==> src/rtl/seq_det_pkg.sv <==
// Shared types and helpers for the programmable sequence detector.
package seq_det_pkg;
    typedef enum logic [1:0] {IDLE = 2'd0, FILL = 2'd1, RUN = 2'd2} seq_state_t;

    function automatic int len_width(input int max_len);
        return $clog2(max_len + 1);
    endfunction
endpackage

==> src/rtl/seq_det_matcher.sv <==
// History shift register and length-masked pattern comparator.
// hit looks at the history as it will be once in_bit is shifted in.
module seq_det_matcher
    import seq_det_pkg::*;
#(
    parameter int MAX_LEN = 8,
    parameter int LEN_W   = len_width(MAX_LEN)
) (
    input  logic               clk,
    input  logic               rst,
    input  logic               clear,
    input  logic               shift,
    input  logic               in_bit,
    input  logic [MAX_LEN-1:0] pattern,
    input  logic [LEN_W-1:0]   len,
    output logic               hit
);
    logic [MAX_LEN-1:0] history;
    logic [MAX_LEN-1:0] history_next;
    logic [MAX_LEN-1:0] mask;

    assign history_next = {history[MAX_LEN-2:0], in_bit};

    always_comb begin
        mask = '0;
        for (int i = 0; i < MAX_LEN; i++)
            mask[i] = (i < int'(len));
    end

    assign hit = (((history_next ^ pattern) & mask) == '0);

    always_ff @(posedge clk) begin
        if (rst || clear)
            history <= '0;
        else if (shift)
            history <= history_next;
    end
endmodule

==> src/rtl/seq_detector_prog.sv <==
// Runtime-programmable serial sequence detector: FSM, fill counter,
// configuration registers, registered match pulse and saturating count.
module seq_detector_prog
    import seq_det_pkg::*;
#(
    parameter int MAX_LEN = 8,
    parameter int CNT_W   = 8,
    parameter int LEN_W   = len_width(MAX_LEN)
) (
    input  logic               clk,
    input  logic               rst,
    input  logic               en,
    input  logic               in_valid,
    input  logic               in_bit,
    input  logic               cfg_load,
    input  logic [MAX_LEN-1:0] cfg_pattern,
    input  logic [LEN_W-1:0]   cfg_len,
    input  logic               cfg_overlap,
    output logic               match,
    output logic [CNT_W-1:0]   match_count,
    output logic               cfg_err,
    output logic               busy
);
    seq_state_t         state, state_next;
    logic [LEN_W-1:0]   fill, fill_next;
    logic [LEN_W:0]     fill_inc;
    logic [MAX_LEN-1:0] pattern;
    logic [LEN_W-1:0]   len;
    logic               overlap;
    logic               accept, hit, match_hit, cfg_ok, hist_clear;

    seq_det_matcher #(.MAX_LEN(MAX_LEN), .LEN_W(LEN_W)) u_matcher (
        .clk     (clk),
        .rst     (rst),
        .clear   (hist_clear),
        .shift   (accept),
        .in_bit  (in_bit),
        .pattern (pattern),
        .len     (len),
        .hit     (hit)
    );

    assign fill_inc  = {1'b0, fill} + 1'b1;
    assign match_hit = accept && (fill_inc >= {1'b0, len}) && hit;
    assign cfg_ok    = (state == IDLE) && !en && (cfg_len != '0) &&
                       (cfg_len <= LEN_W'(MAX_LEN));

    // Fill counts accepted bits toward len; a non-overlapping hit restarts it.
    always_comb begin
        fill_next = fill;
        if (state == IDLE || !en)
            fill_next = '0;
        else if (accept) begin
            if (match_hit && !overlap)
                fill_next = '0;
            else if (fill != len)
                fill_next = fill_inc[LEN_W-1:0];
        end
    end

    always_ff @(posedge clk) begin
        if (rst)
            state <= IDLE;
        else
            state <= state_next;
    end

    always_comb begin
        state_next = state;
        case (state)
            IDLE: if (en) state_next = FILL;
            FILL: begin
                if (!en)                        state_next = IDLE;
                else if (match_hit && !overlap) state_next = FILL;
                else if (fill_next == len)      state_next = RUN;
            end
            RUN: begin
                if (!en)                        state_next = IDLE;
                else if (match_hit && !overlap) state_next = FILL;
            end
            default: state_next = IDLE;
        endcase
    end

    always_comb begin
        busy       = (state != IDLE);
        hist_clear = (state == IDLE);
        accept     = en && in_valid && (state != IDLE);
    end

    always_ff @(posedge clk) begin
        if (rst) begin
            fill        <= '0;
            match       <= 1'b0;
            match_count <= '0;
            cfg_err     <= 1'b0;
            pattern     <= '0;
            len         <= LEN_W'(1);
            overlap     <= 1'b1;
        end else begin
            fill    <= fill_next;
            match   <= match_hit;
            cfg_err <= cfg_load && !cfg_ok;
            if (cfg_load && cfg_ok) begin
                pattern     <= cfg_pattern;
                len         <= cfg_len;
                overlap     <= cfg_overlap;
                match_count <= '0;
            end else if (match_hit && match_count != '1) begin
                match_count <= match_count + 1'b1;
            end
        end
    end
endmodule
==> config.mk <==
export PLATFORM = ihp-sg13g2
export DESIGN_NAME = seq_detector_prog
export DESIGN_NICKNAME = d
export VERILOG_FILES = /design/src/rtl/seq_det_pkg.sv /design/src/rtl/seq_det_matcher.sv /design/src/rtl/seq_detector_prog.sv
export SDC_FILE = /design/constraint.sdc
export NUM_CORES = 1
export LEC_CHECK = 0
export ABC_AREA = 1
export BUFFER_PORTS_ARGS = -buffer_cell sg13g2_buf_2
export CAP_MARGIN = 20
export CORE_UTILIZATION = 45
export CTS_CLUSTER_SIZE = 8
export DETAILED_ROUTE_END_ITERATION = 8
export PLACE_DENSITY = 0.66
export SETUP_SLACK_MARGIN = 0.02
export SLEW_MARGIN = 20
export SYNTH_ARGS = -nofsm -noshare
export SYNTH_HDL_FRONTEND = slang
export SYNTH_SLANG_ARGS = --single-unit
==> constraint.sdc <==
create_clock -name clk -period 3.6 [get_ports clk]
set_clock_uncertainty 0.15 [all_clocks]
set_input_delay 0.18 -clock clk [delete_from_list [all_inputs] [get_ports clk]]
set_output_delay 0.18 -clock clk [all_outputs]
set_load 0.05 [all_outputs]
==> ihp-sg13g2_excerpts/config.mk <==
# From ihp-sg13g2/config.mk (excerpt)
# The design's config.mk overrides what is set with ?=.
export DONT_USE_CELLS += \
sg13g2_lgcp_1 \
sg13g2_sighold \
sg13g2_slgcp_1 \
sg13g2_dfrbp_2
export IO_PLACER_V ?= Metal2
export IO_PLACER_H ?= Metal3
export MIN_ROUTING_LAYER    ?= Metal2
export MAX_ROUTING_LAYER    ?= Metal5
==> ihp-sg13g2_excerpts/tech.lef <==
# From ihp-sg13g2/lef/sg13g2_tech.lef (excerpt)
LAYER Metal1
  TYPE ROUTING ;
  DIRECTION HORIZONTAL ;
  PITCH 0.42 ;
  WIDTH 0.16 ;
END Metal1
LAYER Metal2
  TYPE ROUTING ;
  DIRECTION VERTICAL ;
  PITCH 0.48 ;
  WIDTH 0.20 ;
END Metal2
LAYER Metal3
  TYPE ROUTING ;
  DIRECTION HORIZONTAL ;
  PITCH 0.42 ;
  WIDTH 0.20 ;
END Metal3
LAYER Metal4
  TYPE ROUTING ;
  DIRECTION VERTICAL ;
  PITCH 0.48 ;
  WIDTH 0.20 ;
END Metal4
LAYER Metal5
  TYPE ROUTING ;
  DIRECTION HORIZONTAL ;
  PITCH 0.42 ;
  WIDTH 0.20 ;
END Metal5
# From ihp-sg13g2/lef/sg13g2_stdcell.lef (excerpt)
SITE CoreSite
  CLASS CORE ;
  SIZE 0.48 BY 3.78 ;
END CoreSite
==> ihp-sg13g2_excerpts/setRC.tcl <==
# From ihp-sg13g2/setRC.tcl (excerpt)
# kohm/um and pF/um, for estimates until the routed wires are extracted.
set_layer_rc -layer Metal2 -resistance 2.53519E-03 -capacitance 1.69121E-04
set_layer_rc -layer Metal3 -resistance 1.54329E-03 -capacitance 1.82832E-04
set_layer_rc -layer Metal4 -resistance 6.31424E-04 -capacitance 1.66454E-04
set_layer_rc -layer Metal5 -resistance 6.84051E-04 -capacitance 8.57431E-05
set_wire_rc -signal -resistance 2.07259E-03 -capacitance 1.73072E-04
set_wire_rc -clock -resistance 2.48603E-03 -capacitance 1.44812E-04
==> ihp-sg13g2_excerpts/cells.lib <==
/* An excerpt, not the whole library; the values are those that the flow read. It holds, for a
   selection of cell families, the type with the most instances after synthesis (run 1). It also
   covers part of the worst setup path after synthesis (run 1). Delay tables are given for some arcs
   of that path, cut to the rows and columns near its slews and loads. Further tables are examples,
   with their first few index points only. Everything else is left out. */
/* ihp-sg13g2/lib/sg13g2_stdcell_typ_1p20V_25C.lib */
library (sg13g2_stdcell_typ_1p20V_25C) {
  delay_model : table_lookup;
  capacitive_load_unit (1,pf);
  leakage_power_unit : "1pW";
  time_unit : "1ns";
  voltage_unit : "1V";
  nom_temperature : 25;
  nom_voltage : 1.2;
  operating_conditions (sg13g2_stdcell_typ_1p20V_25C) {
    process : 1;
    temperature : 25;
    voltage : 1.2;
  }
  power_lut_template (POWER_7x7ds1) {
    variable_1 : input_transition_time;
    variable_2 : total_output_net_capacitance;
  }
  lu_table_template (TIMING_DELAY_7x7ds1) {
    variable_1 : input_net_transition;
    variable_2 : total_output_net_capacitance;
  }
  power_lut_template (passive_POWER_7x1ds1) {
    variable_1 : input_transition_time;
  }
  cell (sg13g2_a21oi_1) {
    area : 9.072;
    cell_leakage_power : 114.477;
    pin (Y) {
      direction : "output";
      function : "!((A1*A2)+B1)";
      max_capacitance : 0.3;
    }
    pin (A1) {
      direction : "input";
      capacitance : 0.00301392;
    }
    pin (A2) {
      direction : "input";
      capacitance : 0.00304949;
    }
    pin (B1) {
      direction : "input";
      capacitance : 0.00287829;
    }
  }
  cell (sg13g2_dfrbpq_1) {
    area : 48.9888;
    cell_leakage_power : 510.516;
    pin (Q) {
      direction : "output";
      function : "IQ";
      max_capacitance : 0.3;
      timing () {
        related_pin : "CLK";
        timing_sense : non_unate;
        timing_type : rising_edge;
        cell_fall (TIMING_DELAY_7x7ds1) {
          index_1 ("0.0186, 0.0966");
          index_2 ("0.001, 0.0234, 0.039");
          values ( \
            "0.154285, 0.209118, 0.243731", \
            "0.191894, 0.246853, 0.281603" \
          );
        }
      }
    }
    pin (CLK) {
      direction : "input";
      capacitance : 0.00276968;
      internal_power () {
        rise_power (passive_POWER_7x1ds1) {
          index_1 ("0.0186, 0.0966, 0.174");
          values ( \
            "0.0110468, 0.0106605, 0.0106869" \
          );
        }
      }
    }
    pin (D) {
      direction : "input";
      capacitance : 0.00141962;
    }
    pin (RESET_B) {
      direction : "input";
      capacitance : 0.00508666;
    }
    ff (IQ,IQN) {
      clear : "RESET_B'";
      clocked_on : "CLK";
      next_state : "D";
    }
  }
  cell (sg13g2_inv_1) {
    area : 5.4432;
    cell_leakage_power : 63.0032;
    pin (Y) {
      direction : "output";
      function : "!(A)";
      max_capacitance : 0.3;
      timing () {
        related_pin : "A";
        timing_sense : negative_unate;
        timing_type : combinational;
        cell_fall (TIMING_DELAY_7x7ds1) {
          index_1 ("0.174, 0.3294");
          index_2 ("0.0234, 0.039");
          values ( \
            "0.151895, 0.196172", \
            "0.20284, 0.259958" \
          );
        }
      }
    }
    pin (A) {
      direction : "input";
      capacitance : 0.00286745;
    }
  }
  cell (sg13g2_nand2_1) {
    area : 7.2576;
    cell_leakage_power : 81.2456;
    pin (Y) {
      direction : "output";
      function : "!(A*B)";
      max_capacitance : 0.3;
      timing () {
        related_pin : "A";
        timing_sense : negative_unate;
        timing_type : combinational;
        cell_rise (TIMING_DELAY_7x7ds1) {
          index_1 ("0.0966, 0.174");
          index_2 ("0.0234, 0.039, 0.0648");
          values ( \
            "0.129513, 0.174291, 0.246105", \
            "0.163308, 0.213434, 0.287968" \
          );
        }
      }
      timing () {
        related_pin : "B";
        timing_sense : negative_unate;
        timing_type : combinational;
        cell_fall (TIMING_DELAY_7x7ds1) {
          index_1 ("0.0186, 0.0966, 0.174, 0.3294");
          index_2 ("0.001, 0.0234, 0.039, 0.0648");
          values ( \
            "0.0350609, 0.128175, 0.191859, 0.297118", \
            "0.0596944, 0.16506, 0.229528, 0.335047", \
            "0.0739712, 0.196359, 0.264002, 0.370969", \
            "0.0923331, 0.247586, 0.323694, 0.43819" \
          );
        }
      }
      internal_power () {
        related_pin : "B";
        rise_power (POWER_7x7ds1) {
          index_1 ("0.0186, 0.0966, 0.174");
          index_2 ("0.001, 0.0234, 0.039");
          values ( \
            "0.00191815, 0.00206323, 0.00203896", \
            "0.00176814, 0.00192937, 0.00193448", \
            "0.00188254, 0.00186873, 0.00190522" \
          );
        }
      }
    }
    pin (A) {
      direction : "input";
      capacitance : 0.00288593;
    }
    pin (B) {
      direction : "input";
      capacitance : 0.00297812;
    }
  }
  cell (sg13g2_nor2_1) {
    area : 7.2576;
    pin (Y) {
      direction : "output";
      function : "!(A+B)";
      max_capacitance : 0.3;
      timing () {
        related_pin : "B";
        timing_sense : negative_unate;
        timing_type : combinational;
        cell_rise (TIMING_DELAY_7x7ds1) {
          index_1 ("0.0186, 0.0966, 0.174, 0.3294");
          index_2 ("0.001, 0.0234, 0.039, 0.0648");
          values ( \
            "0.0354437, 0.167884, 0.257977, 0.406183", \
            "0.0583183, 0.203188, 0.293381, 0.442158", \
            "0.0706742, 0.236449, 0.327929, 0.476635", \
            "0.0875366, 0.294866, 0.395804, 0.54924" \
          );
        }
      }
    }
    pin (A) {
      direction : "input";
      capacitance : 0.00304068;
    }
    pin (B) {
      direction : "input";
      capacitance : 0.00291906;
    }
  }
  cell (sg13g2_nor3_1) {
    area : 9.072;
    pin (Y) {
      direction : "output";
      function : "!(A+B+C)";
      max_capacitance : 0.3;
      timing () {
        related_pin : "A";
        timing_sense : negative_unate;
        timing_type : combinational;
        cell_fall (TIMING_DELAY_7x7ds1) {
          index_1 ("0.0966, 0.174");
          index_2 ("0.001, 0.0234");
          values ( \
            "0.0590057, 0.125673", \
            "0.0774816, 0.161785" \
          );
        }
      }
    }
    pin (A) {
      direction : "input";
      capacitance : 0.00301098;
    }
    pin (B) {
      direction : "input";
      capacitance : 0.00302226;
    }
    pin (C) {
      direction : "input";
      capacitance : 0.00289876;
    }
  }
  cell (sg13g2_o21ai_1) {
    area : 9.072;
    cell_leakage_power : 126.64;
    pin (Y) {
      direction : "output";
      function : "!((A1+A2)*B1)";
      max_capacitance : 0.3;
    }
    pin (A1) {
      direction : "input";
      capacitance : 0.00337155;
    }
    pin (A2) {
      direction : "input";
      capacitance : 0.0033406;
    }
    pin (B1) {
      direction : "input";
      capacitance : 0.00320963;
    }
  }
}
=== After elaboration in Yosys (flattened, before gate mapping) ===
Cells that the tools add are included.

* Add/subtract/negate cells: 2
* $mul: 0
* Divide/modulo/power cells: 0
* Magnitude comparators: 10
* Equality and inequality tests: 8
* Shift operators: 0
* Muxes and demuxes: 11
* Bitwise operators: 2
* Reduce and logical (&&, ||, !) cells: 22

{| class="wikitable"
|+ Operator list
! kind !! count
|-
| $lt 3x4->1 const A || 4
|-
| $mux 4 || 4
|-
| $mux 2 || 6
|-
| $logic_and 1x1->1 || 11
|-
| $add 8x1->8 const B || 1
|-
| $and 8x8->8 || 1
|-
| $logic_not 8->1 || 1
|-
| $lt 1x4->1 const A || 2
|-
| $lt 2x4->1 const A || 2
|-
| $ne 8x8->1 const B || 1
|-
| $xor 8x8->8 || 1
|-
| $pmux 2 s3 || 1
|-
| $add 4x1->5 const B || 1
|-
| $ge 5x4->1 || 1
|-
| $eq 4x4->1 || 1
|-
| $le 4x4->1 const B || 1
|-
| $ne 4x4->1 || 1
|-
| $ne 4x4->1 const B || 1
|-
| $reduce_bool 4->1 || 1
|-
| $logic_not 1->1 || 3
|-
| $ne 3x3->1 const B || 1
|-
| $reduce_and 3->1 || 1
|-
| $eq 2x1->1 const B || 1
|-
| $eq 2x2->1 const B || 1
|-
| other kinds (5) || 6
|}

* Flip-flop bits (word level): 36
* Bits in latches: 0
* Bits in writable memories: 0
* Memory bits (read-only): 0
* Bits of input ports: 19
* Output and inout bits: 11
* Logic and storage cells: 64
* Memories kept: 0

=== Longest topological paths before layout ===
Gate-level depths: netlist (run 1).

* Word-level depth: 13
* Depth in mapped cells: 19
* Mapped depth without buffers: 18

=== Cells and area by module ===
From an unflattened synthesis (run 1), not the netlist that was laid out.

* Cell total of the unflattened synthesis: 277
* Area, all modules: 3788.4 um^2

{| class="wikitable"
|+ By module, submodules not included
! module !! instances !! cells each !! area each (um^2) !! seq. area each (um^2)
|-
| seq_detector_prog || 1 || 213 || 2935.7 || 1420.7
|-
| seq_det_matcher || 1 || 64 || 852.8 || 342.9
|}

=== Least setup slack after synthesis (run 1) ===
No wires, ideal clock.

* Path kind: register to register
* From: reg state[1]
* To: reg match_count[0]
* Library setup time: 0.125 ns
* Arrival: 1.378 ns
* Required time: 3.325 ns
* Setup slack: 1.946 ns
* Stages on the path, launching flop included: 9
* Buffers on the path: 0
* Clock period less this slack: 1.654 ns
* Cells stage by stage: dfrbpq_1 -> inv_4 -> nand2_1 -> nor2_1 -> nand2_1 -> nor2_1 -> inv_1 -> nand2_1 -> nor3_1

* Elaborated cells on any way between the ends: 11
* Those cells by class: reduce/logical: 11

{| class="wikitable"
|+ RTL lines
! what !! RTL line !! source
|-
| start, declared || seq_detector_prog.sv:24 || <nowiki>seq_state_t state, state_next;</nowiki>
|-
| start signal, assigned || seq_detector_prog.sv:65 || <nowiki>state <= state_next;</nowiki>
|-
| $reduce_bool 2->1 || n/a ||
|-
| via busy || seq_detector_prog.sv:22 || <nowiki>output logic busy</nowiki>
|-
| $logic_and 1x1->1 || seq_detector_prog.sv:88 || <nowiki>accept = en && in_valid && (state != IDLE);</nowiki>
|-
| $logic_and 1x1->1 (2 in series) || seq_detector_prog.sv:44 || <nowiki>assign match_hit = accept && (fill_inc >= {1'b0, len}) && hit;</nowiki>
|-
| $logic_and 1x1->1 || seq_detector_prog.sv:109 || <nowiki>end else if (match_hit && match_count != '1) begin</nowiki>
|-
| end signal, assigned || seq_detector_prog.sv:110 || <nowiki>match_count <= match_count + 1'b1;</nowiki>
|-
| end, declared || seq_detector_prog.sv:20 || <nowiki>output logic [CNT_W-1:0] match_count,</nowiki>
|}

The timed path passes the listed nets, and every way through them passes these cells.
A chain may end at the register's enable or synchronous reset.

=== Worst setup path after layout (run 1) ===
* From: reg len[3]
* To: reg state[0]

* Word-level cells in the longest chain between the ends: 11
* Elaborated cells on any way between the ends: 26
* Those cells by class: order compare: 9; eq/ne: 4; mux: 7; bitwise: 1; reduce/logical: 5

{| class="wikitable"
|+ RTL lines
! what !! RTL line !! source
|-
| start, declared || seq_detector_prog.sv:28 || <nowiki>logic [LEN_W-1:0] len;</nowiki>
|-
| start signal, assigned || seq_detector_prog.sv:106 || <nowiki>len <= cfg_len;</nowiki>
|-
| $lt 1x4->1 (tied with other cells) || seq_det_matcher.sv:27 || <nowiki>mask[i] = (i < int'(len));</nowiki>
|-
| $and 8x8->8 || seq_det_matcher.sv:30 || <nowiki>assign hit = (((history_next ^ pattern) & mask) == '0);</nowiki>
|-
| $logic_not 8->1 || seq_det_matcher.sv:30 ||
|-
| $logic_and 1x1->1 || seq_detector_prog.sv:44 ||
|-
| $logic_and 1x1->1 || seq_detector_prog.sv:54, seq_detector_prog.sv:74, seq_detector_prog.sv:79 ||
|-
| $mux 4 || seq_detector_prog.sv:54 || <nowiki>if (match_hit && !overlap)</nowiki>
|-
| $mux 4 || seq_detector_prog.sv:53 || <nowiki>else if (accept) begin</nowiki>
|-
| $mux 4 || seq_detector_prog.sv:51 || <nowiki>if (state == IDLE || !en)</nowiki>
|-
| $eq 4x4->1 || seq_detector_prog.sv:75 || <nowiki>else if (fill_next == len) state_next = RUN;</nowiki>
|-
| $ne 4x4->1 (no source line) || n/a ||
|-
| $reduce_and 3->1 (no source line) || n/a ||
|}

Several ways; a longest one is shown, not always the timed one.

=== The excerpt's cells in the synthesized netlist (run 1) ===
{| class="wikitable"
|+ Cells by type
! cell !! count !! total area (um^2)
|-
| nand2_1 || 55 || 399.2
|-
| dfrbpq_1 || 36 || 1763.6
|-
| inv_1 || 36 || 196.0
|-
| a21oi_1 || 30 || 272.2
|-
| o21ai_1 || 27 || 244.9
|-
| nor2_1 || 24 || 174.2
|-
| nor3_1 || 10 || 90.7
|-
| types not in the excerpt (19) || 61 || 658.6
|-
| all cells || 279 || 3799.3
|}

=== Worst setup path after synthesis (run 1), arc by arc ===
No wires, ideal clock.

* Path kind: register to register
* Clock arrival at the launching flip-flop: 0.0000 ns

{| class="wikitable"
|+ Arc by arc
! cell !! arc !! edges !! input transition (ns) !! output load (pF) !! cell delay (ns) !! output arrival (ns)
|-
| dfrbpq_1 || CLK->Q || rise->fall || 0.0000 || 0.0140 || 0.1772 || 0.1772
|-
| inv_4 || A->Y || fall->rise || 0.0518 || 0.0217 || 0.0407 || 0.2179
|-
| nand2_1 || B->Y || rise->fall || 0.0352 || 0.0528 || 0.2564 || 0.4743
|-
| nor2_1 || B->Y || fall->rise || 0.3005 || 0.0088 || 0.1544 || 0.6286
|-
| nand2_1 || B->Y || rise->fall || 0.1345 || 0.0054 || 0.0890 || 0.7176
|-
| nor2_1 || B->Y || fall->rise || 0.0557 || 0.0329 || 0.2395 || 0.9571
|-
| inv_1 || A->Y || rise->fall || 0.2839 || 0.0275 || 0.2019 || 1.1590
|-
| nand2_1 || A->Y || fall->rise || 0.1457 || 0.0238 || 0.1521 || 1.3111
|-
| nor3_1 || A->Y || rise->fall || 0.1246 || 0.0014 || 0.0671 || 1.3782
|}

* Arrival: 1.3782 ns
* Required time: 3.3247 ns
* Setup slack: 1.9465 ns

==> impl_metrics.yaml, run 1 <==
cells_and_area:
  final_cells: 368
  final_layout_size_suffix_gt1_share_pct: 13.6
  diodes: 0
  ff_latch_area_sq_um: 1760
  fillers: 456
  multiInputGateArea_sq_um: 1760
  stdcell_area_sq_um: 4630
  nets: 385
  syn2layout_area_growth_pct: 22.0
grt:
  grt_overflow: 0
  grt_use_total_pct: 6.27
  grt_max_degree: 9
  first_global_vias: 1991
  grt_first_pass_wirelength_um: 11100
  antenna_found_initial: 0
critical_path:
  start_kind: "register"
  crit_fanout: 8
  cp_data_arrival_time_ns: 1.85
  worstSetupPathType: "register to register"
  crit_start: "len[3]$_SDFFE_PP0P_"
  rr_worst_depth: 16
  endpoint: "state[0]$_SDFFE_PP0P_"
  reg2reg_slack_ns: 1.71
  r2r_end: "state[0]$_SDFFE_PP0P_"
  cp.required_ns: 3.56
  rr_startpoint: "len[3]$_SDFFE_PP0P_"
  crit_path_end_kind: "register"
synth:
  synth_compound_area_share_pct: 15.0
  syn_avg_cell_area_sq_um: 13.6
  synth_comb_area_leader: "simple AND/OR/NAND/NOR gates"
  synthMuxAreaShare_pct: 0
  synth_xor_xnor_area_share_pct: 4.20
  ys_warn_count: 1
  yosys_register_bits: 36
  synth_top_area_share_pct: 46.4
  ys.flop_type: "dfrbpq_1"
  synth_common_cells: "nand2_1 (55), dfrbpq_1 (36), inv_1 (36)"
  synth.distinct_cells: 26
  syn-instance-count: 279
  yosysTopAreaCell: "dfrbpq_1"
  synth.most_common_cell: "nand2_1"
  yosysSeqAreaShare_pct: 46.4
  synthSimpleGateAreaFrac_pct: 27.2
  synth_area_sq_um: 3800
  synth_area_leaders: "dfrbpq_1 (46%), nand2_1 (11%), a21oi_1 (7.2%)"
placement:
  dp_cells: 346
  io_buffers: 29
  dp_hpwl_um: 5350
  place.gp.congestion: 0.511
  place_ws_ns: 1.71
  placed_cell_area_sq_um: 4330
cts:
  clockBufferDepth: 2
  clock_sinks: 36
  ctsHtreeMaxLevel: 3
  clk_pin_slew_ns: 0.04
  clock-root-buffer: "buf_4"
  cts_tree: "done"
  cts_made_buffers: 9
  post-cts-setup-buffers: 0
  insertion_delay_ns: 0.23
power:
  power.density_nw_per_um2: 181
  peakVddDrop_uv: 1790
  leakage_uw: 0.222
sta:
  maxSlewViolCount: 0
  final_hold_viol_count: 0
  fin_crit_sh_pct: 52.5
  min_period_ns: 1.89
  drv_fanout: 0
  tightest_slew_ns: 0.291
  slew-limit-headroom_pct: 88.4
  rsz0062_at_grt: "no"
  clock.fmax_mhz: 529
  setup_viol: 0
  tns_ns: 0
  postLayoutSetupSlackWorst_ns: 1.71
floorplanning:
  num_rows: 23
  ioPinCount: 30
  die-height_um: 127
  initial_core_util_pct: 47.9
  dieArea_sq_um: 16100
  core_area_sq_um: 7930
  die_w_um: 127
  n_tap_cell: 0
route:
  dr.pass1.iters: 4
  via_count: 1922
  viasPerCell: 5.22
  ant_nets: 0
  wl_metal4_um: 101
  remaining_drc_errors: 0
  drt_iter0_drc: 113
  route.metal3.wl_um: 3090
  wl_um: 6860
  metal2_length_um: 3670
  routedWlPerCell_um: 18.6
outcome:
  status: "complete, no violations"
flow_run:
  maxCapViolCount: 0
hold_path:
  worstHoldPathType: "input pin to register"
## cell type report
class	instances	share of cell area [%]
clock inverters	4	0.470
inverters	39	4.86
clock buffers	9	2.82
repair buffers	46	10.1
flip-flops and latches	36	38.1
multi-input cells	198	38.1
tie cells	36	5.64
## cell families (layout without fill, tap and decap cells)
logic type | count (synthesis) | after routing
and+or+nand+nor | 126 | 126
AOI/OAI and AO/OA | 61 | 61
other | 1 | 36
xor gates and xnor gates | 11 | 11
buffers and inverters | 44 | 98
DFF | 36 | 36
## sequential cells by signal (all words and copies together), names as in the netlist
register           flops
state                  2
len                    4
u_matcher.history      7
match                  1
fill                   4
match_count            8
overlap                1
cfg_err                1
pattern                8
## per-layer routing
metal	part of all wire (%)	GRT usage, %	vias up
Metal2	54	15.4	824
Metal4	1.5	0	0
Metal5	0	0	-
Metal1	-	-	1067
Metal3	45	10.3	31
## placed cells by master (no fill, tap or decap), drive strengths merged
cell type / synthesis / final
nand2: 60 / 60
buf: 5 / 46
inv: 39 / 43
dfrbpq: 36 / 36
tiehi: 1 / 36
a21oi: 32 / 32
o21ai: 27 / 27
nor2: 26 / 26
nand3: 14 / 14
nor3: 10 / 10
dlygate4sd3: 0 / 9
xor2: 6 / 6
nor2b: 6 / 6
xnor2: 5 / 5
nand2b: 3 / 3
and3: 3 / 3
nand3b: 2 / 2
and2: 1 / 1
a22oi: 1 / 1
nor4: 1 / 1
a221oi: 1 / 1
## per-stage QoR
| step | total power [uW] | util (%) | hold slack, ns |
|---|---|---|---|
| 4_1_cts | 845 | 58.4 | 0.00781 |
| 2_1_floorplan | 622 | - | 0.126 |
| 3_5_place_dp | 647 | 54.7 | 0.150 |
| 3_3_place_gp | 646 | 54.7 | 0.150 |
| 6_report | 839 | 58.4 | 0.0153 |
| 5_1_grt | 873 | 58.4 | 0.00735 |
## where the power goes
part,total [uW],switching [uW],internal (uW)
sequential,561,6.96,554
combinational,85.3,51.9,33.5
clock,193,97.7,94.9
## critical path, cell delays in order (launching register included)
cell	delay [ns]
dfrbpq_1	0.25
inv_1	0.17
nand2_1	0.08
o21ai_1	0.06
nor3_1	0.15
nand2_1	0.21
o21ai_1	0.14
nand3_1	0.12
nand2_2	0.05
nand2_1	0.06
nand2_1	0.04
nand2_1	0.07
nand2_1	0.04
nor2_1	0.03
nor2b_1	0.06
a21oi_1	0.04
nor2b_1	0.05
## repair_timing
action	in CTS	in global routing
gates resized for setup	0	0
hold buffers	9	0
hold endpoints to repair	11	0
setup endpoints to repair	0	0
## worst min path at each step
stage	to	start	slack (ns)	depth (start not counted)
after floorplan	cfg_err$_SDFF_PP0_	cfg_load	0.13	1
after global placement	u_matcher.history[6]$_SDFFE_PP0P_	u_matcher.history[6]$_SDFFE_PP0P_	0.15	2
after detailed placement	pattern[7]$_SDFFE_PP0P_	pattern[7]$_SDFFE_PP0P_	0.15	2
after CTS	pattern[7]$_SDFFE_PP0P_	cfg_pattern[7]	0.008	3
after global routing	pattern[7]$_SDFFE_PP0P_	cfg_pattern[7]	0.007	3
final	pattern[7]$_SDFFE_PP0P_	cfg_pattern[7]	0.02	3
No activity file was read; power rests on OpenSTA's default activity.
==> run 2, diff against run 1 <==
--- a/config.mk
+++ b/config.mk
@@ -5,13 +5,12 @@
 export SDC_FILE = /design/constraint.sdc
 export NUM_CORES = 1
 export LEC_CHECK = 0
-export ABC_AREA = 1
+export ABC_AREA = 0
 export BUFFER_PORTS_ARGS = -buffer_cell sg13g2_buf_2
 export CAP_MARGIN = 20
 export CORE_UTILIZATION = 45
 export CTS_CLUSTER_SIZE = 8
 export DETAILED_ROUTE_END_ITERATION = 8
-export PLACE_DENSITY = 0.66
 export SETUP_SLACK_MARGIN = 0.02
 export SLEW_MARGIN = 20
 export SYNTH_ARGS = -nofsm -noshare
==> constraint.sdc (replaced) <==
create_clock -name clk -period 1.8 [get_ports clk]
set_clock_uncertainty 0.15 [all_clocks]
set_input_delay 0.09 -clock clk [delete_from_list [all_inputs] [get_ports clk]]
set_output_delay 0.09 -clock clk [all_outputs]
set_load 0.05 [all_outputs]
==> run 2 against run 1 <==
Net effect: register-to-register slack worse by 1.6 ns; wire length is 16% higher; largest cell class is now multi-input combinational cells; combinational power is 100% higher; sequential share of layout area is 5.1 points lower; flip-flop and latch count stayed put; first-iteration DRC count is 7.1% lower; power is 98% higher; synthesized area is 12% higher.
==> impl_metrics.yaml, run 2 <==
sta:
  slew-limit-headroom_pct: 90.7
  final_hold_viol_count: 0
  holdWs_ns: 0.0209
  min_period_ns: 1.68
  setup_viol: 0
  drv_fanout: 0
  maxSlewViolCount: 0
  postLayoutSetupSlackWorst_ns: 0.122
  rsz0062_at_grt: "yes"
  clock.fmax_mhz: 596
  tightest_slew_ns: 0.234
  fin_crit_sh_pct: 93.2
synth:
  yosysSeqAreaShare_pct: 41.4
  yosys_register_bits: 36
  synth_xor_xnor_area_share_pct: 6.82
  yosysTopAreaCell: "dfrbpq_1"
  synth_area_sq_um: 4260
  synth_common_cells: "nand2_1 (43), dfrbpq_1 (36), nor2_1 (20)"
  synth_comb_area_leader: "simple AND/OR/NAND/NOR gates"
  syn_avg_cell_area_sq_um: 14.6
  syn-instance-count: 291
  synthSimpleGateAreaFrac_pct: 30.3
  synth_area_leaders: "dfrbpq_1 (41%), nand2_1 (7.3%), a21oi_1 (4.0%)"
  synthMuxAreaShare_pct: 3.41
  synth.distinct_cells: 32
  synth.most_common_cell: "nand2_1"
  synth_top_area_share_pct: 41.4
  synth_compound_area_share_pct: 12.0
  ys_warn_count: 1
  ys.flop_type: "dfrbpq_1"
cts:
  clock-root-buffer: "buf_4"
  cts_made_buffers: 9
  insertion_delay_ns: 0.23
  cts_tree: "done"
  clk_pin_slew_ns: 0.04
  clockBufferDepth: 2
  clock_sinks: 36
  ctsHtreeMaxLevel: 3
grt:
  grt_first_pass_wirelength_um: 12800
  grt_use_total_pct: 6.46
  grt_overflow: 0
  first_global_vias: 2216
  antenna_found_initial: 0
  grt_max_degree: 9
power:
  power_uw: 1670
  leakage_uw: 0.258
  power.density_nw_per_um2: 309
  peakVddDrop_uv: 10200
floorplanning:
  num_rows: 25
  n_tap_cell: 0
  ioPinCount: 30
  die_w_um: 132
  die-height_um: 132
  initial_core_util_pct: 46.5
  core_area_sq_um: 9160
  dieArea_sq_um: 17500
hold_path:
  worstHoldPathType: "input pin to register"
placement:
  placed_cell_area_sq_um: 4820
  dp_hpwl_um: 6180
  place_ws_ns: 0.0359
  place.gp.congestion: 0.534
  io_buffers: 29
cells_and_area:
  layout_commonest_cell: "nand2_1"
  stdcell_area_sq_um: 5390
  final_cell_mix: "nand2_1 (43), tiehi (36), buf_2 (36)"
  top_regs: "match_count: 8 flops, pattern: 8 flops, u_matcher.history: 7 flops"
  diodes: 0
  final_core_util_pct: 58.8
  syn2layout_area_growth_pct: 26.5
  nets: 423
  final_layout_size_suffix_gt1_share_pct: 15.5
critical_path:
  start_kind: "register"
  worstPathCellList: "buf_4, xnor2_1, nand4_1, buf_2, a22oi_1, nand3b_1, a21oi_1, or3_1, a21o_1, a21o_1"
  crit_fanout: 7
  cp.required_ns: 1.76
  cp_data_arrival_time_ns: 1.64
  worstSetupPathType: "register to register"
  crit_slowest_cell: "dfrbpq_2"
  crit_top_cell: "a21o_1"
  slowest_delay_ns: 0.22
  crit_path_end_kind: "register"
route:
  viasPerCell: 5.45
  remaining_drc_errors: 0
  dr.pass1.iters: 4
  routedWlPerCell_um: 19.6
  via_count: 2212
  ant_nets: 0
  wl_um: 7980
  drt_iter0_drc: 105
flow_run:
  maxCapViolCount: 0
outcome:
  status: "complete, no violations"
run 2: cell count changes after synthesis, moves of 9 or more:
| cell | change |
|---|---|
| inv_1 | -24 |
| o21ai_1 | -9 |
| and2_1 | +15 |
| a21oi_1 | -11 |
| nand2_1 | -12 |
run 2: per-layer routing:
metal	GRT usage [%]	share of wire [%]	wire length (um)	vias up
Metal1	-	-	-	1210
Metal2	16.1	54	4290	968
Metal3	10.2	43	3430	34
Metal4	0.242	3.2	255	0
Metal5	0	0	0	-
run 2: worst paths after layout:
path	from	to	slack [ns]	cells after the start
worst max-delay path	len[0]$_SDFFE_PP1P_	state[0]$_SDFFE_PP0P_	0.12	10
worst min-delay path	en	state[0]$_SDFFE_PP0P_	0.02	4
worst max register to register	len[0]$_SDFFE_PP1P_	state[0]$_SDFFE_PP0P_	0.12	10
worst min register to register	match_count[7]$_SDFFE_PP0P_	match_count[7]$_SDFFE_PP0P_	0.16	2
run 2: metrics by stage:
step | instances | TNS (ns)
final | 406 | 0
after global routing | 406 | -0.0243
after CTS | 396 | 0
after detailed placement | 366 | 0
after global placement | 366 | 0
after floorplan | 326 | 0
run 2: timing repair:
item | 4_1_cts | 5_1_grt
hold endpoints to repair | 16 | 0
pin swaps | 1 | 17
setup buffers | 0 | 10
hold buffers | 17 | 0
setup endpoints to repair | 1 | 10
resized for setup | 0 | 17
run 2: worst max-delay path: cells and delay by family (launching register included):
family | cells | cell delay (ns)
flops | 1 | 0.22
compound gates | 4 | 0.40
xor+xnor | 1 | 0.13
buf+inv | 2 | 0.25
simple gates | 3 | 0.41
run 2: logic make-up (layout without fill, tap and decap cells):
logic type,after synthesis,after routing
simple gates,147,147
buf+inv,29,109
mux,8,8
compound gates,50,50
other cells,1,36
xor+xnor,20,20
flops,36,36
run 2: power by group:
part / switching [uW] / total [uW] / internal [uW]
Combinational: 92.8 / 172 / 79.3
Sequential: 9.53 / 1110 / 1100
Clock: 197 / 387 / 190
run 2: cell type report:
cell class              count  area [sq um]
multi-input cells         225          2270
clock inverters             4          21.8
inverters                  12          65.3
fillers                   524          3770
repair buffers             84           860
tie cells                  36           261
flip-flops and latches     36          1780
clock buffers               9           131
==> run 3, diff against run 2 <==
--- a/config.mk
+++ b/config.mk
@@ -8,9 +8,12 @@
 export ABC_AREA = 0
 export BUFFER_PORTS_ARGS = -buffer_cell sg13g2_buf_2
 export CAP_MARGIN = 20
-export CORE_UTILIZATION = 45
+export CELL_PAD_IN_SITES_DETAIL_PLACEMENT = 1
+export CELL_PAD_IN_SITES_GLOBAL_PLACEMENT = 2
+export CORE_UTILIZATION = 38
 export CTS_CLUSTER_SIZE = 8
 export DETAILED_ROUTE_END_ITERATION = 8
+export PLACE_DENSITY_LB_ADDON = 0.1
 export SETUP_SLACK_MARGIN = 0.02
 export SLEW_MARGIN = 20
 export SYNTH_ARGS = -nofsm -noshare
==> run 3 against run 2 <==
Net effect: sequential power about the same; register-to-register slack better by 0.03 ns; count of clock-buffer cells in the layout unchanged; non-clock buffer count did not move; sequential share of layout area decreased by 0.25 points; combinational power grew 3%; core utilization down 8.5 points; die area rose by 13%; via count up 0.50%; flip-flop and latch count stayed put; hold slack worse by 0.0013 ns; largest power group unchanged; highest routed layer unchanged.
==> impl_metrics.yaml, run 3 (synthesized netlist as in run 2, its figures left out) <==
cells_and_area:
  final_cell_mix: "nand2_1 (42), tiehi (36), buf_2 (34)"
  stdcell_area_sq_um: 5420
  top_regs: "match_count: 8 flops, pattern: 8 flops, u_matcher.history: 7 flops"
  ff_latch_area_sq_um: 1770
  multiInputGateArea_sq_um: 2270
  diodes: 0
  fillers: 782
  final_core_util_pct: 50.3
  final_cells: 406
  final_layout_size_suffix_gt1_share_pct: 15.8
  syn2layout_area_growth_pct: 27.3
  nets: 423
  layout_commonest_cell: "nand2_1"
placement:
  place.gp.congestion: 0.479
  dp_hpwl_um: 6960
  dp_cells: 368
  io_buffers: 29
  placed_cell_area_sq_um: 4850
critical_path:
  reg2reg_slack_ns: 0.15
  crit_start: "cfg_len[0]"
  cp.required_ns: 1.76
  rr_startpoint: "len[0]$_SDFFE_PP1P_"
  crit_path_end_kind: "register"
  worstSetupPathType: "input pin to register"
  start_kind: "input pin"
  crit_fanout: 6
  cp_data_arrival_time_ns: 1.63
  rr_worst_depth: 9
route:
  viasPerCell: 5.48
  via_count: 2223
  ant_nets: 0
  dr.pass1.iters: 4
  drt_iter0_drc: 127
  routedWlPerCell_um: 22.3
  wl_um: 9040
  remaining_drc_errors: 0
cts:
  cts_tree: "done"
  clock_sinks: 36
  cts_made_buffers: 9
  insertion_delay_ns: 0.23
  clockBufferDepth: 2
  ctsHtreeMaxLevel: 3
  clk_pin_slew_ns: 0.04
  clock-root-buffer: "buf_4"
floorplanning:
  n_tap_cell: 0
  num_rows: 27
  core_area_sq_um: 10800
  ioPinCount: 30
  die-height_um: 141
  die_w_um: 141
  dieArea_sq_um: 19800
  initial_core_util_pct: 39.5
grt:
  antenna_found_initial: 0
  grt_overflow: 0
  grt_first_pass_wirelength_um: 14600
  grt_max_degree: 9
  grt_use_total_pct: 6.53
  first_global_vias: 2315
hold_path:
  worstHoldStart: "en"
  worstHoldPathType: "input pin to register"
  hold_depth: 4
power:
  clkPwrFrac_pct: 22.7
  p_int_uw: 1370
  p_sw_uw: 294
  leakage_uw: 0.322
  peakVddDrop_uv: 5220
  power.share.sequential_pct: 66.6
  power.density_nw_per_um2: 307
  comb_power_share_pct: 10.7
  swShare_pct: 17.7
sta:
  holdWs_ns: 0.0196
  fin_crit_sh_pct: 92.6
  clock.fmax_mhz: 600
  min_period_ns: 1.67
  slew-limit-headroom_pct: 90.5
  drv_fanout: 0
  maxSlewViolCount: 0
  tns_ns: 0
  tightest_slew_ns: 0.238
  rsz0062_at_grt: "yes"
  setup_viol: 0
  final_hold_viol_count: 0
flow_run:
  maxCapViolCount: 0
outcome:
  status: "complete, no violations"
run 3: cell type report:
type                            count  share of cell area [%]
Clock buffer                        9                    2.41
Clock inverter                      4                   0.402
Inverter                           12                    1.21
Multi-Input combinational cell    225                    41.8
Sequential cell                    36                    32.7
Tie cell                           36                    4.82
Timing Repair Buffer               84                    16.6
run 3: worst max-delay path: stages:
cell and delay [ns]:
dlygate4sd3_1 0.38, buf_2 0.09, nor3_1 0.13, xor2_1 0.12, nor3_2 0.13, and2_2 0.18, nand2_1 0.06, a21oi_1 0.07
dlygate4sd3_1 0.38
run 3: metal layers:
layer   track usage, %  up-vias  share of wire [%]  wire [um]
Metal3            9.38       26                 39       3560
Metal2            17.7      990                 59       5340
Metal4               0        0                1.6        147
Metal1               -     1207                  -          -
Metal5               0        -                  0          0
run 3: path summary, 6_finish.rpt:
| check | endpoint |
|---|---|
| max | len[2]$_SDFFE_PP0P_ |
| min | state[0]$_SDFFE_PP0P_ |
| max reg2reg | match_count[4]$_SDFFE_PP0P_ |
| min reg2reg | pattern[0]$_SDFFE_PP0P_ |
run 3: power by group through the flow:
stage | Combinational (uW) | Clock, uW | Sequential (uW)
after CTS | 172 | 397 | 1100
after global routing | 197 | 435 | 1110
after global placement | 146 | 0 | 1120
after floorplan | 98.3 | 0 | 1120
final | 178 | 378 | 1110
after detailed placement | 148 | 0 | 1120
run 3: timing repair:
| action | in CTS | in global routing |
|---|---|---|
| resized for setup | 0 | 19 |
| pin swaps | 1 | 15 |
| setup endpoints to repair | 1 | 12 |
| hold buffers | 18 | 0 |
| hold endpoints to repair | 16 | 0 |
| gates cloned | 0 | 0 |
| setup buffers | 0 | 7 |
run 3: stage by stage:
step	total power [uW]	worst slack (ns)
2_1_floorplan	1220	0.114
3_3_place_gp	1260	0.0496
3_5_place_dp	1270	0.00259
4_1_cts	1670	0.0318
5_1_grt	1740	0.0135
6_report	1660	0.134
